$ cat config.mk
export PLATFORM = ihp-sg13g2
export DESIGN_NAME = tdm_demux
export DESIGN_NICKNAME = d
export VERILOG_FILES = /design/src/rtl/tdm_demux_pkg.sv /design/src/rtl/tdm_slot_counter.sv /design/src/rtl/tdm_demux.sv
export SDC_FILE = /design/constraint.sdc
export NUM_CORES = 1
export LEC_CHECK = 0
export BUFFER_PORTS_ARGS = -buffer_cell sg13g2_buf_1
export CORE_AREA = 25 25 88 91
export DETAILED_ROUTE_END_ITERATION = 12
export DIE_AREA = 0 0 113 116
export PLACE_DENSITY_LB_ADDON = 0.25
export SYNTH_ARGS = -nofsm -noshare
export SYNTH_HDL_FRONTEND = slang
export SYNTH_SLANG_ARGS = --single-unit
export TNS_END_PERCENT = 1
$ cat constraint.sdc
create_clock -name clk -period 1 [get_ports clk]
set_clock_uncertainty 0.05 [all_clocks]
set_input_delay 0.15 -clock clk [delete_from_list [all_inputs] [get_ports clk]]
set_output_delay 0.15 -clock clk [all_outputs]
set_load 0.005 [all_outputs]
$ cat src/rtl/tdm_demux_pkg.sv
`default_nettype none
// ============================================================================
//  Module   : tdm_demux_pkg
//  Brief    : Shared types and sizing helpers for the TDM demultiplexer.
//             Frame length depends on macro TDM_DEMUX_PARITY_EN.
//  Revision : 1.0  initial release
// ============================================================================
package tdm_demux_pkg;

    typedef enum logic [0:0] {
        ST_HUNT = 1'b0,
        ST_RUN  = 1'b1
    } state_e;

`ifdef TDM_DEMUX_PARITY_EN
    localparam int PARITY_SLOTS = 1;
`else
    localparam int PARITY_SLOTS = 0;
`endif

    // Slot index must be able to hold CHANNELS (the parity slot index).
    function automatic int slot_width(input int channels);
        return $clog2(channels + 1);
    endfunction

    function automatic int frame_len(input int channels);
        return channels + PARITY_SLOTS;
    endfunction

endpackage
`default_nettype wire

$ cat src/rtl/tdm_slot_counter.sv
`default_nettype none
// ============================================================================
//  Module   : tdm_slot_counter
//  Brief    : Wrapping slot counter with clear/load-one/increment controls
//             and a terminal-count flag at LAST.
//  Revision : 1.0  initial release
// ============================================================================
module tdm_slot_counter #(
    parameter int W    = 2,
    parameter int LAST = 1
) (
    input  logic         clk,
    input  logic         rst_n,
    input  logic         inc_i,
    input  logic         load1_i,
    input  logic         clear_i,
    output logic [W-1:0] count_o,
    output logic         tc_o
);

    logic [W-1:0] count_q;
    logic [W-1:0] count_d;

    assign tc_o    = (count_q == W'(LAST));
    assign count_o = count_q;

    always_comb begin
        count_d = count_q;
        if (clear_i) begin
            count_d = '0;
        end else if (load1_i) begin
            count_d = W'(1);
        end else if (inc_i) begin
            count_d = tc_o ? '0 : count_q + W'(1);
        end
    end

    always_ff @(posedge clk or negedge rst_n) begin
        if (!rst_n) begin
            count_q <= '0;
        end else begin
            count_q <= count_d;
        end
    end

endmodule
`default_nettype wire

$ cat src/rtl/tdm_demux.sv
`default_nettype none
// ============================================================================
//  Module   : tdm_demux
//  Brief    : Time-division demultiplexer rebuilding sync-marked serial slots
//             into a parallel frame word with valid/ready output.
//             Optional trailing parity slot: TDM_DEMUX_PARITY_EN.
//  Revision : 1.0  initial release
// ============================================================================
module tdm_demux
    import tdm_demux_pkg::*;
#(
    parameter int CHANNELS = 2,
    parameter int WIDTH    = 1
) (
    input  logic                                clk,
    input  logic                                rst_n,
    input  logic [WIDTH-1:0]                    din,
    input  logic                                din_valid,
    input  logic                                sync,
    output logic [slot_width(CHANNELS)-1:0]     slot,
    output logic [CHANNELS*WIDTH-1:0]           ch_out,
    output logic                                frame_valid,
    input  logic                                frame_ready,
    output logic                                sync_err,
    output logic                                overrun,
    output logic                                parity_err
);

    localparam int SW = slot_width(CHANNELS);
    localparam int FW = CHANNELS * WIDTH;

    state_e        state_q;
    logic [FW-1:0] shadow_q;
    logic [FW-1:0] shadow_d;
    logic [FW-1:0] ch_out_q;
    logic          frame_valid_q;
    logic          sync_err_q;
    logic          overrun_q;
    logic [SW-1:0] slot_q;
    logic          slot_tc;

    logic start;
    logic data_wr;
    logic par_wr;
    logic sync_err_d;
    logic to_hunt;
    logic frame_end;
    logic par_bad;
    logic frame_good;
    logic xfer;

    tdm_slot_counter #(
        .W    (SW),
        .LAST (frame_len(CHANNELS) - 1)
    ) u_slot_counter (
        .clk     (clk),
        .rst_n   (rst_n),
        .inc_i   (data_wr | par_wr),
        .load1_i (start),
        .clear_i (to_hunt),
        .count_o (slot_q),
        .tc_o    (slot_tc)
    );

    // A sync sample always restarts the frame; mid-frame it also flags an error.
    always_comb begin
        start      = 1'b0;
        data_wr    = 1'b0;
        par_wr     = 1'b0;
        sync_err_d = 1'b0;
        to_hunt    = 1'b0;
        if (din_valid) begin
            if (state_q == ST_HUNT) begin
                start = sync;
            end else if (sync) begin
                start      = 1'b1;
                sync_err_d = (slot_q != '0);
            end else if (slot_q == '0) begin
                sync_err_d = 1'b1;
                to_hunt    = 1'b1;
            end else if (slot_q < SW'(CHANNELS)) begin
                data_wr = 1'b1;
            end else begin
                par_wr = 1'b1;
            end
        end
    end

    always_comb begin
        shadow_d = shadow_q;
        if (start) begin
            shadow_d[WIDTH-1:0] = din;
        end
        for (int k = 1; k < CHANNELS; k++) begin
            if (data_wr && (slot_q == SW'(k))) begin
                shadow_d[k*WIDTH +: WIDTH] = din;
            end
        end
    end

`ifdef TDM_DEMUX_PARITY_EN
    logic par_acc_q;
    logic parity_err_q;

    assign par_bad    = par_wr && (par_acc_q != din[0]);
    assign parity_err = parity_err_q;

    always_ff @(posedge clk or negedge rst_n) begin
        if (!rst_n) begin
            par_acc_q    <= 1'b0;
            parity_err_q <= 1'b0;
        end else begin
            if (start) begin
                par_acc_q <= ^din;
            end else if (data_wr) begin
                par_acc_q <= par_acc_q ^ (^din);
            end
            parity_err_q <= par_bad;
        end
    end
`else
    assign par_bad    = 1'b0;
    assign parity_err = 1'b0;
`endif

    assign frame_end  = (data_wr || par_wr) && slot_tc;
    assign frame_good = frame_end && !par_bad;
    assign xfer       = frame_valid_q && frame_ready;

    always_ff @(posedge clk or negedge rst_n) begin
        if (!rst_n) begin
            state_q       <= ST_HUNT;
            shadow_q      <= '0;
            ch_out_q      <= '0;
            frame_valid_q <= 1'b0;
            sync_err_q    <= 1'b0;
            overrun_q     <= 1'b0;
        end else begin
            case (state_q)
                ST_HUNT: if (start)   state_q <= ST_RUN;
                ST_RUN:  if (to_hunt) state_q <= ST_HUNT;
                default:              state_q <= ST_HUNT;
            endcase
            shadow_q   <= shadow_d;
            sync_err_q <= sync_err_d;
            overrun_q  <= 1'b0;
            // A completing frame may load in the same cycle the held one leaves.
            if (frame_good && (!frame_valid_q || frame_ready)) begin
                ch_out_q      <= shadow_d;
                frame_valid_q <= 1'b1;
            end else begin
                if (xfer) begin
                    frame_valid_q <= 1'b0;
                end
                if (frame_good) begin
                    overrun_q <= 1'b1;
                end
            end
        end
    end

    assign slot        = slot_q;
    assign ch_out      = ch_out_q;
    assign frame_valid = frame_valid_q;
    assign sync_err    = sync_err_q;
    assign overrun     = overrun_q;

endmodule
`default_nettype wire

======== After elaboration in Yosys (flattened, before gate mapping) ========
Index checks and enable logic that the tools add are counted.
word-level totals
  register bits ........................... 10
  input bits .............................. 6
  output and inout bits ................... 8
  logic and storage cells ................. 56
cells by class
  $add $sub $neg .......................... 1
  order comparisons ....................... 1
  equal/unequal tests ..................... 1
  multiplexer cells ....................... 33
  bitwise gates (word level) .............. 2
  reduce and logical (&&, ||, !) cells .... 11
operators with widths
  cell                                                                   number
  1-bit two-way mux                                                      28
  2-bit two-way mux                                                      4
  1-bit logical AND                                                      4
  2-bit nonzero test                                                     2
  3-bit nonzero test                                                     1
  2-bit by 1-bit adder with 2-bit output, second input constant          1
  2-bit by 1-bit equality test with 1-bit output, second input constant  1
  2-bit zero test                                                        1
  1-bit logical OR                                                       2
  2-bit < comparator, second input constant                              1
  1-bit case mux with 2 select lines                                     1
  1-bit zero test                                                        1
  1-bit inverter                                                         1
  1-bit OR                                                               1

======== Logic depth before layout (Yosys ltp) ========
Gate-level depths: netlist of run 1.
  depth in word-level cells ............... 10
  mapped depth ............................ 3

======== By module ========
From an unflattened synthesis of run 1, not the netlist that was laid out.
second synthesis, totals
  cell total of the unflattened synthesis .. 41
  area total of the unflattened synthesis .. 814.7 um^2
modules (own cells, without submodules)
  module            times used  cells an instance  area an instance (um^2)  sequential area each (um^2)
  tdm_demux         1           32                 642.3                    391.9
  tdm_slot_counter  1           9                  172.4                    98.0

======== Least setup slack after synthesis of run 1 ========
OpenSTA, ideal clock, no wires.
  path type ............................... register -> register
  start point ............................. register state_q
  end point ............................... register ch_out_q[0] (netlist: ch_out[0])
  library setup time ...................... 118 ps
  arrival time ............................ 612 ps
  data required time ...................... 832 ps
  setup slack ............................. 220 ps
  stages on the path, launching flop included .. 4
  path buffers ............................ 0
  clock period less this slack ............ 780 ps
  path through ............................ dfrbpq_1 -> and2_1 -> nand4_1 -> mux2_1
on the way
  longest elaborated chain between the ends .. 5
  elaborated cells between the ends (all ways) .. 10
  those cells by class .................... 7 x mux; 3 x reduce/logical
ends and longest elaborated chain
  item                    line              RTL
  start, declared         tdm_demux.sv:32   state_e state_q;
  start signal, assigned  tdm_demux.sv:132  state_q <= ST_HUNT;
  start signal, assigned  tdm_demux.sv:140  ST_HUNT: if (start) state_q <= ST_RUN;
  start signal, assigned  tdm_demux.sv:141  ST_RUN: if (to_hunt) state_q <= ST_HUNT;
  1-bit two-way mux       tdm_demux.sv:73   if (state_q == ST_HUNT) begin
  1-bit two-way mux       tdm_demux.sv:72   if (din_valid) begin
  1-bit logical OR        tdm_demux.sv:126  assign frame_end = (data_wr || par_wr) && slot_tc;
  1-bit logical AND       tdm_demux.sv:126
  1-bit logical AND       tdm_demux.sv:148  if (frame_good && (!frame_valid_q || frame_ready)) begin
  end signal, assigned    tdm_demux.sv:149  ch_out_q <= shadow_d;
  end, declared           tdm_demux.sv:35   logic [FW-1:0] ch_out_q;
Parallel ways exist; a longest one is shown, timed or not.
A chain may end at the register's enable or synchronous reset.

======== Worst setup path in the final report of run 1 ========
Ends and elaborated chain as after synthesis.

==> run_results.csv, run 1 <==
group,metric,value,unit
placement,io_buffers,12,
timing,maxSlewViolCount,0,
detailed_routing,antenna_left,0,
power_and_ir_drop,ir_worst_vdd,2.224,mV
clocking,ctsHtreeMaxLevel,1,
clocking,cts_tree,"done",
logic_synthesis,synth.most_common_cell,"dfrbpq_1",
detailed_routing,drc,0,
worst_setup_path,crit_required,0.99,ns
worst_setup_path,r2r_end,"ch_out[0]",
worst_setup_path,worst-r2r-cell-count,3,
timing,drv_fanout,0,
detailed_routing,viasPerCell,5.558,
global_routing,grt_max_degree,9,
final_layout,diodes,0,
placement,placed_cell_area,789.3,um^2
detailed_routing,routedWlPerCell,25.90,um
clocking,cts_resized,0,
clocking,clkTransAtPathRegs,0.06,ns
detailed_routing,drt_iter0_markers,10,
worst_setup_path,timing.rr.start,"state_q",
final_layout,drive_above_1_share,9.615,%
floorplanning,die_w,113,um
logic_synthesis,syn_inst,36,
timing,maxSlewHeadroom,93.47,%
logic_synthesis,synth_area_leader_cell,"dfrbpq_1",
logic_synthesis,post_synth_num_cell_types,17,
clocking,cts_sinks,9,
clocking,root_buffer,"buf_2",
floorplanning,start_util,17.47,%
final_layout,final_util,20.50,%
logic_synthesis,avgSynthCellArea,19.45,um^2
worst_setup_path,start_kind,"register",
global_routing,grt_antenna_before_repair,0,
logic_synthesis,synth.top_cell.area_share,62.95,%
power_and_ir_drop,power.density,1013,nW/um^2
final_layout,nets,59,
worst_setup_path,reg2reg_slack,0.14,ns
clocking,hold_buffers,0,
timing,fmax,1.167,GHz
final_layout,area_delta_synth_final,17.36,%
floorplanning,die_area,13110,um^2
power_and_ir_drop,power_leakage,199.3,nW
clocking,cts_inserted_buffers,3,
run,maxCapViolCount,0,
placement,hpwlAfterDp,1.115,mm
floorplanning,rows,17,
timing,finalSetupViolCount,0,
min_path,hp-class,"primary input to asynchronous set/reset pin",
timing,final.period_utilization,85.67,%
floorplanning,tap_cells,0,
timing,period_minus_slack,0.8567,ns
logic_synthesis,yosys_most_used_dff,"dfrbpq_1",
placement,place_congestion,0.4915,
worst_setup_path,cp_max_fo,5,
floorplanning,ios,14,
global_routing,grt_pass1_wl,2.109,mm
global_routing,grt_usage,1.628,%
logic_synthesis,ys_ff_latch,9,
timing,final.setup.tns,0,ns
floorplanning,core,4010,um^2
final_layout,finalInstanceArea,821.9,um^2
worst_setup_path,criticalPathCategory,"register to register",
timing,hold_violations,0,
timing,whs,0.1130,ns
global_routing,gr-total-overflow,0,
logic_synthesis,synth_common_cells,"9 x dfrbpq_1, 5 x nand2_1, 3 x mux2_1, 3 x nor2_1",
timing,worstMarginPinSlew,0.1638,ns
clocking,insertion_delay,0.16,ns
clocking,cts_setup_buffers,0,
floorplanning,die_y,116,um
timing,rsz0062_at_grt,"no",
global_routing,grt_pass1_vias,311,
run_status,outcome,"complete, no violations",
detailed_routing,firstDrtPassIters,4,
worst_setup_path,end_kind,"register",
clocking,clk_path_buf_depth,2,
logic_synthesis,ys_seq_area_share,62.95,%
logic_synthesis,synthTopCellsByArea,"dfrbpq_1 63%, mux2_1 7.8%, nand2_1 5.2%",
worst_setup_path,cp.arrival,0.85,ns
detailed_routing,routed_wl,1.347,mm
logic_synthesis,netlist_area,700.4,um^2
logic_synthesis,yosys_warnings,1,
power_and_ir_drop,power.total,0.0008330,W
logic_synthesis,syn_nets,42,
detailed_routing,vias,289,
-- power breakdown --
group          internal (W)  switching [W]  total (W)
Combinational     0.0000555      0.0000472   0.000103
Sequential         0.000566      0.0000251   0.000591
Clock             0.0000626      0.0000762   0.000139
-- through the flow --
step / std cells / setup slack, ns
floorplan: 36 / 0.2204
global placement: 48 / 0.1595
detailed placement: 48 / 0.1492
CTS: 52 / 0.1409
global route: 52 / 0.05882
finish: 52 / 0.1433
-- worst max-delay path, cell delays in order (launching register included) --
cell,delay (ns)
dfrbpq_1,0.24
and2_1,0.12
nand4_1,0.16
mux2_1,0.17
-- worst max-delay path by stage --
stage,end,start
floorplan,ch_out[0],state_q
global placement,ch_out[1],din_valid
detailed placement,ch_out[0],sync
CTS,ch_out[0],state_q
global route,ch_out[0],state_q
finish,ch_out[0],state_q
-- layer usage --
metal	wire, um	track usage, %	vias to the layer above
Metal5	0	0	-
Metal3	777	3.303	2
Metal4	2	0	0
Metal1	-	-	155
Metal2	566	3.165	132
-- cell families after synthesis --
logic type / count (synthesis) / share of synthesized area (%)
multiplexers: 3 / 7.772
XOR/XNOR: 1 / 2.073
AO/OA/AOI/OAI: 4 / 5.181
flip-flops: 9 / 62.95
AND/OR/NAND/NOR: 16 / 19.17
other: 1 / 1.036
buffers and inverters: 2 / 1.813
-- cell usage in the layout (no fill, tap or decap), drive strengths merged --
cell and instances:
inv 2, nor2b 2, tielo 1, nand3 1
nand2 5, mux2 3, nand2b 1, a21oi 2
and2 1, nor2 4, or2 1, o21ai 2
dfrbpq 9, buf 16, nand4 1, xor2 1
-- state kept, by name, indices dropped and copies added (netlist names) --
name	cells
ch_out	2
u_slot_counter.count_o	2
frame_valid	1
overrun	1
shadow_q	1
state_q	1
sync_err	1
-- final cells by class --
cell class / instances / area (um^2)
tie cells: 1 / 7.258
multi-input cells: 24 / 239.5
repair buffers: 13 / 96.16
clock inverters: 1 / 5.443
inverters: 1 / 5.443
clock buffers: 3 / 27.22
flip-flops and latches: 9 / 440.9
fillers: 299 / 3188
Power figures use the tool's default switching activity.
==> inputs of run 2 (changes only) <==
--- a/config.mk
+++ b/config.mk
@@ -9,6 +9,7 @@
 export CORE_AREA = 25 25 88 91
 export DETAILED_ROUTE_END_ITERATION = 12
 export DIE_AREA = 0 0 113 116
+export MAX_ROUTING_LAYER = Metal4
 export PLACE_DENSITY_LB_ADDON = 0.25
 export SYNTH_ARGS = -nofsm -noshare
 export SYNTH_HDL_FRONTEND = slang
==> run_results.csv, run 2 (synthesis results as in run 1) <==
group,metric,value,unit
run_status,outcome,"complete, no violations",
detailed_routing,viasPerCell,5.577,
worst_setup_path,cp.arrival,0.85,ns
clocking,clkTransAtPathRegs,0.06,ns
floorplanning,die_y,116,um
detailed_routing,routed-wl-metal4,2,um
min_path,hp-class,"primary input to asynchronous set/reset pin",
final_layout,area_delta_synth_final,17.36,%
power_and_ir_drop,power.density,1014,nW/um^2
clocking,cts_sinks,9,
worst_setup_path,end_kind,"register",
timing,drv_fanout,0,
timing,worstMarginPinSlew,0.1638,ns
timing,final.setup.tns,0,ns
final_layout,fill_cells,299,
detailed_routing,routedWlPerCell,25.90,um
detailed_routing,wl_metal2,566,um
clocking,cts_setup_buffers,0,
final_layout,layout_commonest_cell,"buf_1",
placement,place_congestion,0.6053,
placement,io_buffers,12,
timing,fmax,1.168,GHz
clocking,cts_resized,0,
global_routing,grt_antenna_before_repair,0,
detailed_routing,vias,290,
clocking,cts_tree,"done",
floorplanning,ios,14,
global_routing,grt_max_degree,9,
detailed_routing,dr_wl_metal3,778,um
clocking,ctsHtreeMaxLevel,1,
final_layout,final_cell_mix,"12 x buf_1, 9 x dfrbpq_1, 5 x nand2_1",
worst_setup_path,crit_required,0.99,ns
power_and_ir_drop,power.total,0.0008334,W
global_routing,grt_usage,2.246,%
detailed_routing,routed_wl,1.347,mm
floorplanning,die_area,13110,um^2
final_layout,multiInputGateArea,239.5,um^2
clocking,insertion_delay,0.16,ns
power_and_ir_drop,ir_worst_vdd,2.226,mV
detailed_routing,antenna_left,0,
global_routing,grt_pass1_wl,2.109,mm
final_layout,drive_above_1_share,9.615,%
timing,maxSlewHeadroom,93.47,%
final_layout,nets,59,
worst_setup_path,criticalPathCategory,"register to register",
floorplanning,start_util,17.47,%
final_layout,diodes,0,
detailed_routing,drt_iter0_markers,12,
placement,hpwlAfterDp,1.115,mm
clocking,root_buffer,"buf_2",
clocking,hold_buffers,0,
worst_setup_path,start_kind,"register",
global_routing,grt_pass1_vias,314,
final_layout,regArea,440.9,um^2
clocking,clk_path_buf_depth,2,
timing,period_minus_slack,0.8562,ns
clocking,cts_inserted_buffers,3,
run,maxCapViolCount,0,
detailed_routing,firstDrtPassIters,4,
timing,maxSlewViolCount,0,
timing,hold_violations,0,
detailed_routing,drc,0,
floorplanning,die_w,113,um
global_routing,gr-total-overflow,0,
worst_setup_path,cp_max_fo,5,
floorplanning,rows,17,
timing,finalSetupViolCount,0,
floorplanning,tap_cells,0,
timing,final.period_utilization,85.62,%
power_and_ir_drop,power_leakage,199.3,nW
timing,rsz0062_at_grt,"no",
floorplanning,core,4010,um^2
==> run 2: metrics by stage <==
step / hold WS [ns] / util (%) / instances / cell area, um^2 / setup WS (ns)
after floorplan: 0.1970 / - / 36 / 700.4 / 0.2204
after global placement: 0.2641 / 19.68 / 48 / 789.3 / 0.1595
after detailed placement: 0.2589 / 19.68 / 48 / 789.3 / 0.1492
after CTS: 0.1065 / 20.50 / 52 / 821.9 / 0.1409
after global routing: 0.1020 / 20.50 / 52 / 821.9 / 0.05882
final: 0.1157 / 20.50 / 52 / 821.9 / 0.1438
==> run 2: path summary, 6_finish.rpt <==
path | slack, ns | cells after the start | to | startpoint
worst max-delay path | 0.14 | 3 | ch_out[0] | state_q
worst min-delay path | 0.12 | 1 | u_slot_counter.count_o[1] | rst_n
worst max register to register | 0.14 | 3 | ch_out[0] | state_q
worst min register to register | 0.27 | 2 | overrun | frame_valid
max in group asynchronous | 0.58 | 2 | overrun | rst_n
min in group clk | 0.15 | 2 | ch_out[1] | din
==> run 2: layout make-up <==
type                    instances  area share, %
flip-flops and latches          9          53.64
tie cells                       1         0.8830
clock inverters                 1         0.6623
multi-input cells              24          29.14
repair buffers                 13          11.70
clock buffers                   3          3.311
inverters                       1         0.6623
==> run 2: routing by layer <==
layer	track usage [%]	vias to the layer above	part of all wire [%]
Metal3	3.303	2	58
Metal2	3.165	133	42
Metal5	-	-	0
Metal1	-	155	-
Metal4	0	0	0.15
==> run 2: report_power, final <==
| part | switching [W] | internal, W |
|---|---|---|
| clock | 0.0000765 | 0.0000626 |
| combinational | 0.0000473 | 0.0000555 |
| sequential | 0.0000251 | 0.000566 |
==> run 2: worst max-delay path, stage by stage (launching register included) <==
cell and delay, ns:
dfrbpq_1 0.24, and2_1 0.12, nand4_1 0.16, mux2_1 0.17
==> inputs of run 3 (changes only) <==
--- a/config.mk
+++ b/config.mk
@@ -13,5 +13,6 @@
 export PLACE_DENSITY_LB_ADDON = 0.25
 export SYNTH_ARGS = -nofsm -noshare
 export SYNTH_HDL_FRONTEND = slang
+export SYNTH_HIERARCHICAL = 1
 export SYNTH_SLANG_ARGS = --single-unit
 export TNS_END_PERCENT = 1
==> constraint.sdc (replaced) <==
create_clock -name clk -period 1 [get_ports clk]
set_clock_uncertainty 0.05 [all_clocks]
set_input_delay 0.3 -clock clk [delete_from_list [all_inputs] [get_ports clk]]
set_output_delay 0.3 -clock clk [all_outputs]
set_load 0.005 [all_outputs]
==> run_results.csv, run 3 <==
group,metric,value,unit
run_status,outcome,"complete, no violations",
logic_synthesis,synth_area_leader_cell,"dfrbpq_1",
detailed_routing,wl_metal2,738,um
logic_synthesis,syn_inst,41,
worst_setup_path,criticalPathCategory,"primary input to register",
floorplanning,start_util,20.32,%
clocking,clkTransAtPathRegs,0.06,ns
final_layout,final_cell_mix,"20 x buf_1, 9 x dfrbpq_1, 5 x inv_1",
worst_setup_path,critPathLaunch,"sync",
detailed_routing,dr_wl_metal3,664,um
power_and_ir_drop,power_leakage,187.7,nW
timing,worstMarginPinSlew,0.1627,ns
detailed_routing,routed-wl-metal4,28,um
logic_synthesis,synth_common_cells,"10 x dfrbpq_1, 5 x inv_1, 4 x mux2_1",
min_path,hp-class,"register to register",
worst_setup_path,start_kind,"primary input",
detailed_routing,routed_wl,1.431,mm
logic_synthesis,avgSynthCellArea,19.87,um^2
floorplanning,die_area,13110,um^2
floorplanning,die_w,113,um
power_and_ir_drop,power.density,1091,nW/um^2
clocking,root_buffer,"buf_2",
logic_synthesis,netlist_area,814.7,um^2
worst_setup_path,cp.arrival,0.98,ns
worst_setup_path,timing.rr.start,"state_q",
timing,maxSlewViolCount,0,
detailed_routing,drt_iter0_markers,13,
worst_setup_path,cp_max_fo,3,
global_routing,grt_pass1_vias,335,
global_routing,grt_max_degree,7,
min_path,min-delay-start,"frame_valid",
final_layout,regArea,491.7,um^2
floorplanning,die_y,116,um
clocking,ctsHtreeMaxLevel,1,
logic_synthesis,yosys_most_used_dff,"dfrbpq_1",
detailed_routing,firstDrtPassIters,4,
floorplanning,ios,14,
final_layout,layout_commonest_cell,"buf_1",
logic_synthesis,ys_ff_latch,10,
detailed_routing,drc,0,
clocking,insertion_delay,0.15,ns
timing,finalSetupViolCount,0,
final_layout,area_delta_synth_final,27.17,%
final_layout,final_util,25.84,%
timing,drv_fanout,0,
logic_synthesis,ys_seq_area_share,60.13,%
final_layout,finalInstanceArea,1036,um^2
timing,maxSlewHeadroom,93.51,%
detailed_routing,routedWlPerCell,22.02,um
global_routing,grt_antenna_before_repair,0,
placement,place_congestion,0.6111,
clocking,cts_inserted_buffers,3,
final_layout,fill_cells,288,
logic_synthesis,synth.most_common_cell,"dfrbpq_1",
timing,period_minus_slack,0.9836,ns
logic_synthesis,syn_nets,47,
clocking,clk_path_buf_depth,2,
worst_setup_path,crit_required,0.99,ns
final_layout,diodes,0,
global_routing,grt_pass1_wl,2.066,mm
floorplanning,tap_cells,0,
floorplanning,rows,17,
global_routing,gr-total-overflow,0,
clocking,hold_buffers,0,
final_layout,drive_above_1_share,13.85,%
logic_synthesis,yosys_warnings,4,
worst_setup_path,end_kind,"register",
detailed_routing,viasPerCell,4.954,
timing,rsz0062_at_grt,"yes",
run,maxCapViolCount,0,
floorplanning,core,4010,um^2
logic_synthesis,synth.top_cell.area_share,60.13,%
timing,final.period_utilization,98.36,%
global_routing,grt_usage,2.138,%
final_layout,nets,73,
logic_synthesis,synthTopCellsByArea,"dfrbpq_1 60%, mux2_1 8.9%, inv_1 3.3%",
timing,hold_violations,0,
detailed_routing,antenna_left,0,
detailed_routing,highest_layer,"Metal4",
logic_synthesis,post_synth_num_cell_types,19,
power_and_ir_drop,ir_worst_vdd,4.104,mV
timing,fmax,1.017,GHz
placement,placed_cell_area,968.9,um^2
placement,io_buffers,12,
clocking,cts_tree,"done",
final_layout,multiInputGateArea,290.3,um^2
clocking,cts_sinks,10,
detailed_routing,vias,322,
placement,hpwlAfterDp,1.201,mm
[run 3: cell types whose count changed after synthesis, sizes merged, moves of 2 or more]
cell   change
inv        +4
nand2      -3
nor3       +2
o21ai      -2
[run 3: routing by layer]
layer	track usage [%]	up-vias
Metal1	-	188
Metal2	3.586	129
Metal3	2.688	5
Metal4	0	0
Metal5	-	-
[run 3: final timing paths]
path                            depth (start not counted)  slack [ns]          end
worst min register to register                          2        0.26      overrun
min in group asynchronous                               1        0.38      overrun
worst min-delay path                                    2        0.26      overrun
worst max register to register                          5        0.04    ch_out[1]
worst max-delay path                                    6        0.02    ch_out[1]
max in group asynchronous                               2        0.41  shadow_q[1]
[run 3: cells by family after synthesis]
group,after synthesis,share of synthesized area (%)
compound gates,2,2.227
mux,4,8.909
simple gates,16,20.04
other cells,1,0.8909
xor+xnor,2,3.563
buf+inv,6,4.232
flops,10,60.13
[run 3: report_power, final]
part | internal [W] | switching, W
Sequential | 0.000702 | 0.0000357
Clock | 0.0000595 | 0.0000740
Combinational | 0.000146 | 0.000113
Total | 0.000907 | 0.000223
[run 3: per-stage QoR]
step / hold WS, ns / TNS [ns] / total power, W / std cells / setup WS (ns)
final: 0.2566 / 0 / 0.001130 / 65 / 0.01639
after floorplan: 0.2202 / -0.03037 / 0.0008866 / 41 / -0.01642
after CTS: 0.2470 / 0 / 0.001131 / 63 / 0.03765
after global routing: 0.2805 / -0.03214 / 0.001203 / 65 / -0.02754
after global placement: 0.2343 / -0.4123 / 0.0009949 / 60 / -0.1225
after detailed placement: 0.2377 / -0.4816 / 0.0009968 / 60 / -0.1340
[run 3: final cells by class]
cell class | count | area share, %
clock buffers | 3 | 2.627
multi-input cells | 24 | 28.02
flip-flops and latches | 10 | 47.46
repair buffers | 22 | 18.56
tie cells | 1 | 0.7005
inverters | 5 | 2.627
[run 3: timing repair]
action	in CTS	in global routing
gates resized for setup	0	4
setup buffers	0	2
setup endpoints to repair	0	2
[run 3: worst max-delay path, cell delays in order]
cell and delay (ns):
buf_8 0.06, nand3b_1 0.14, buf_1 0.11, nor3_2 0.09
mux2_1 0.18, mux2_1 0.11
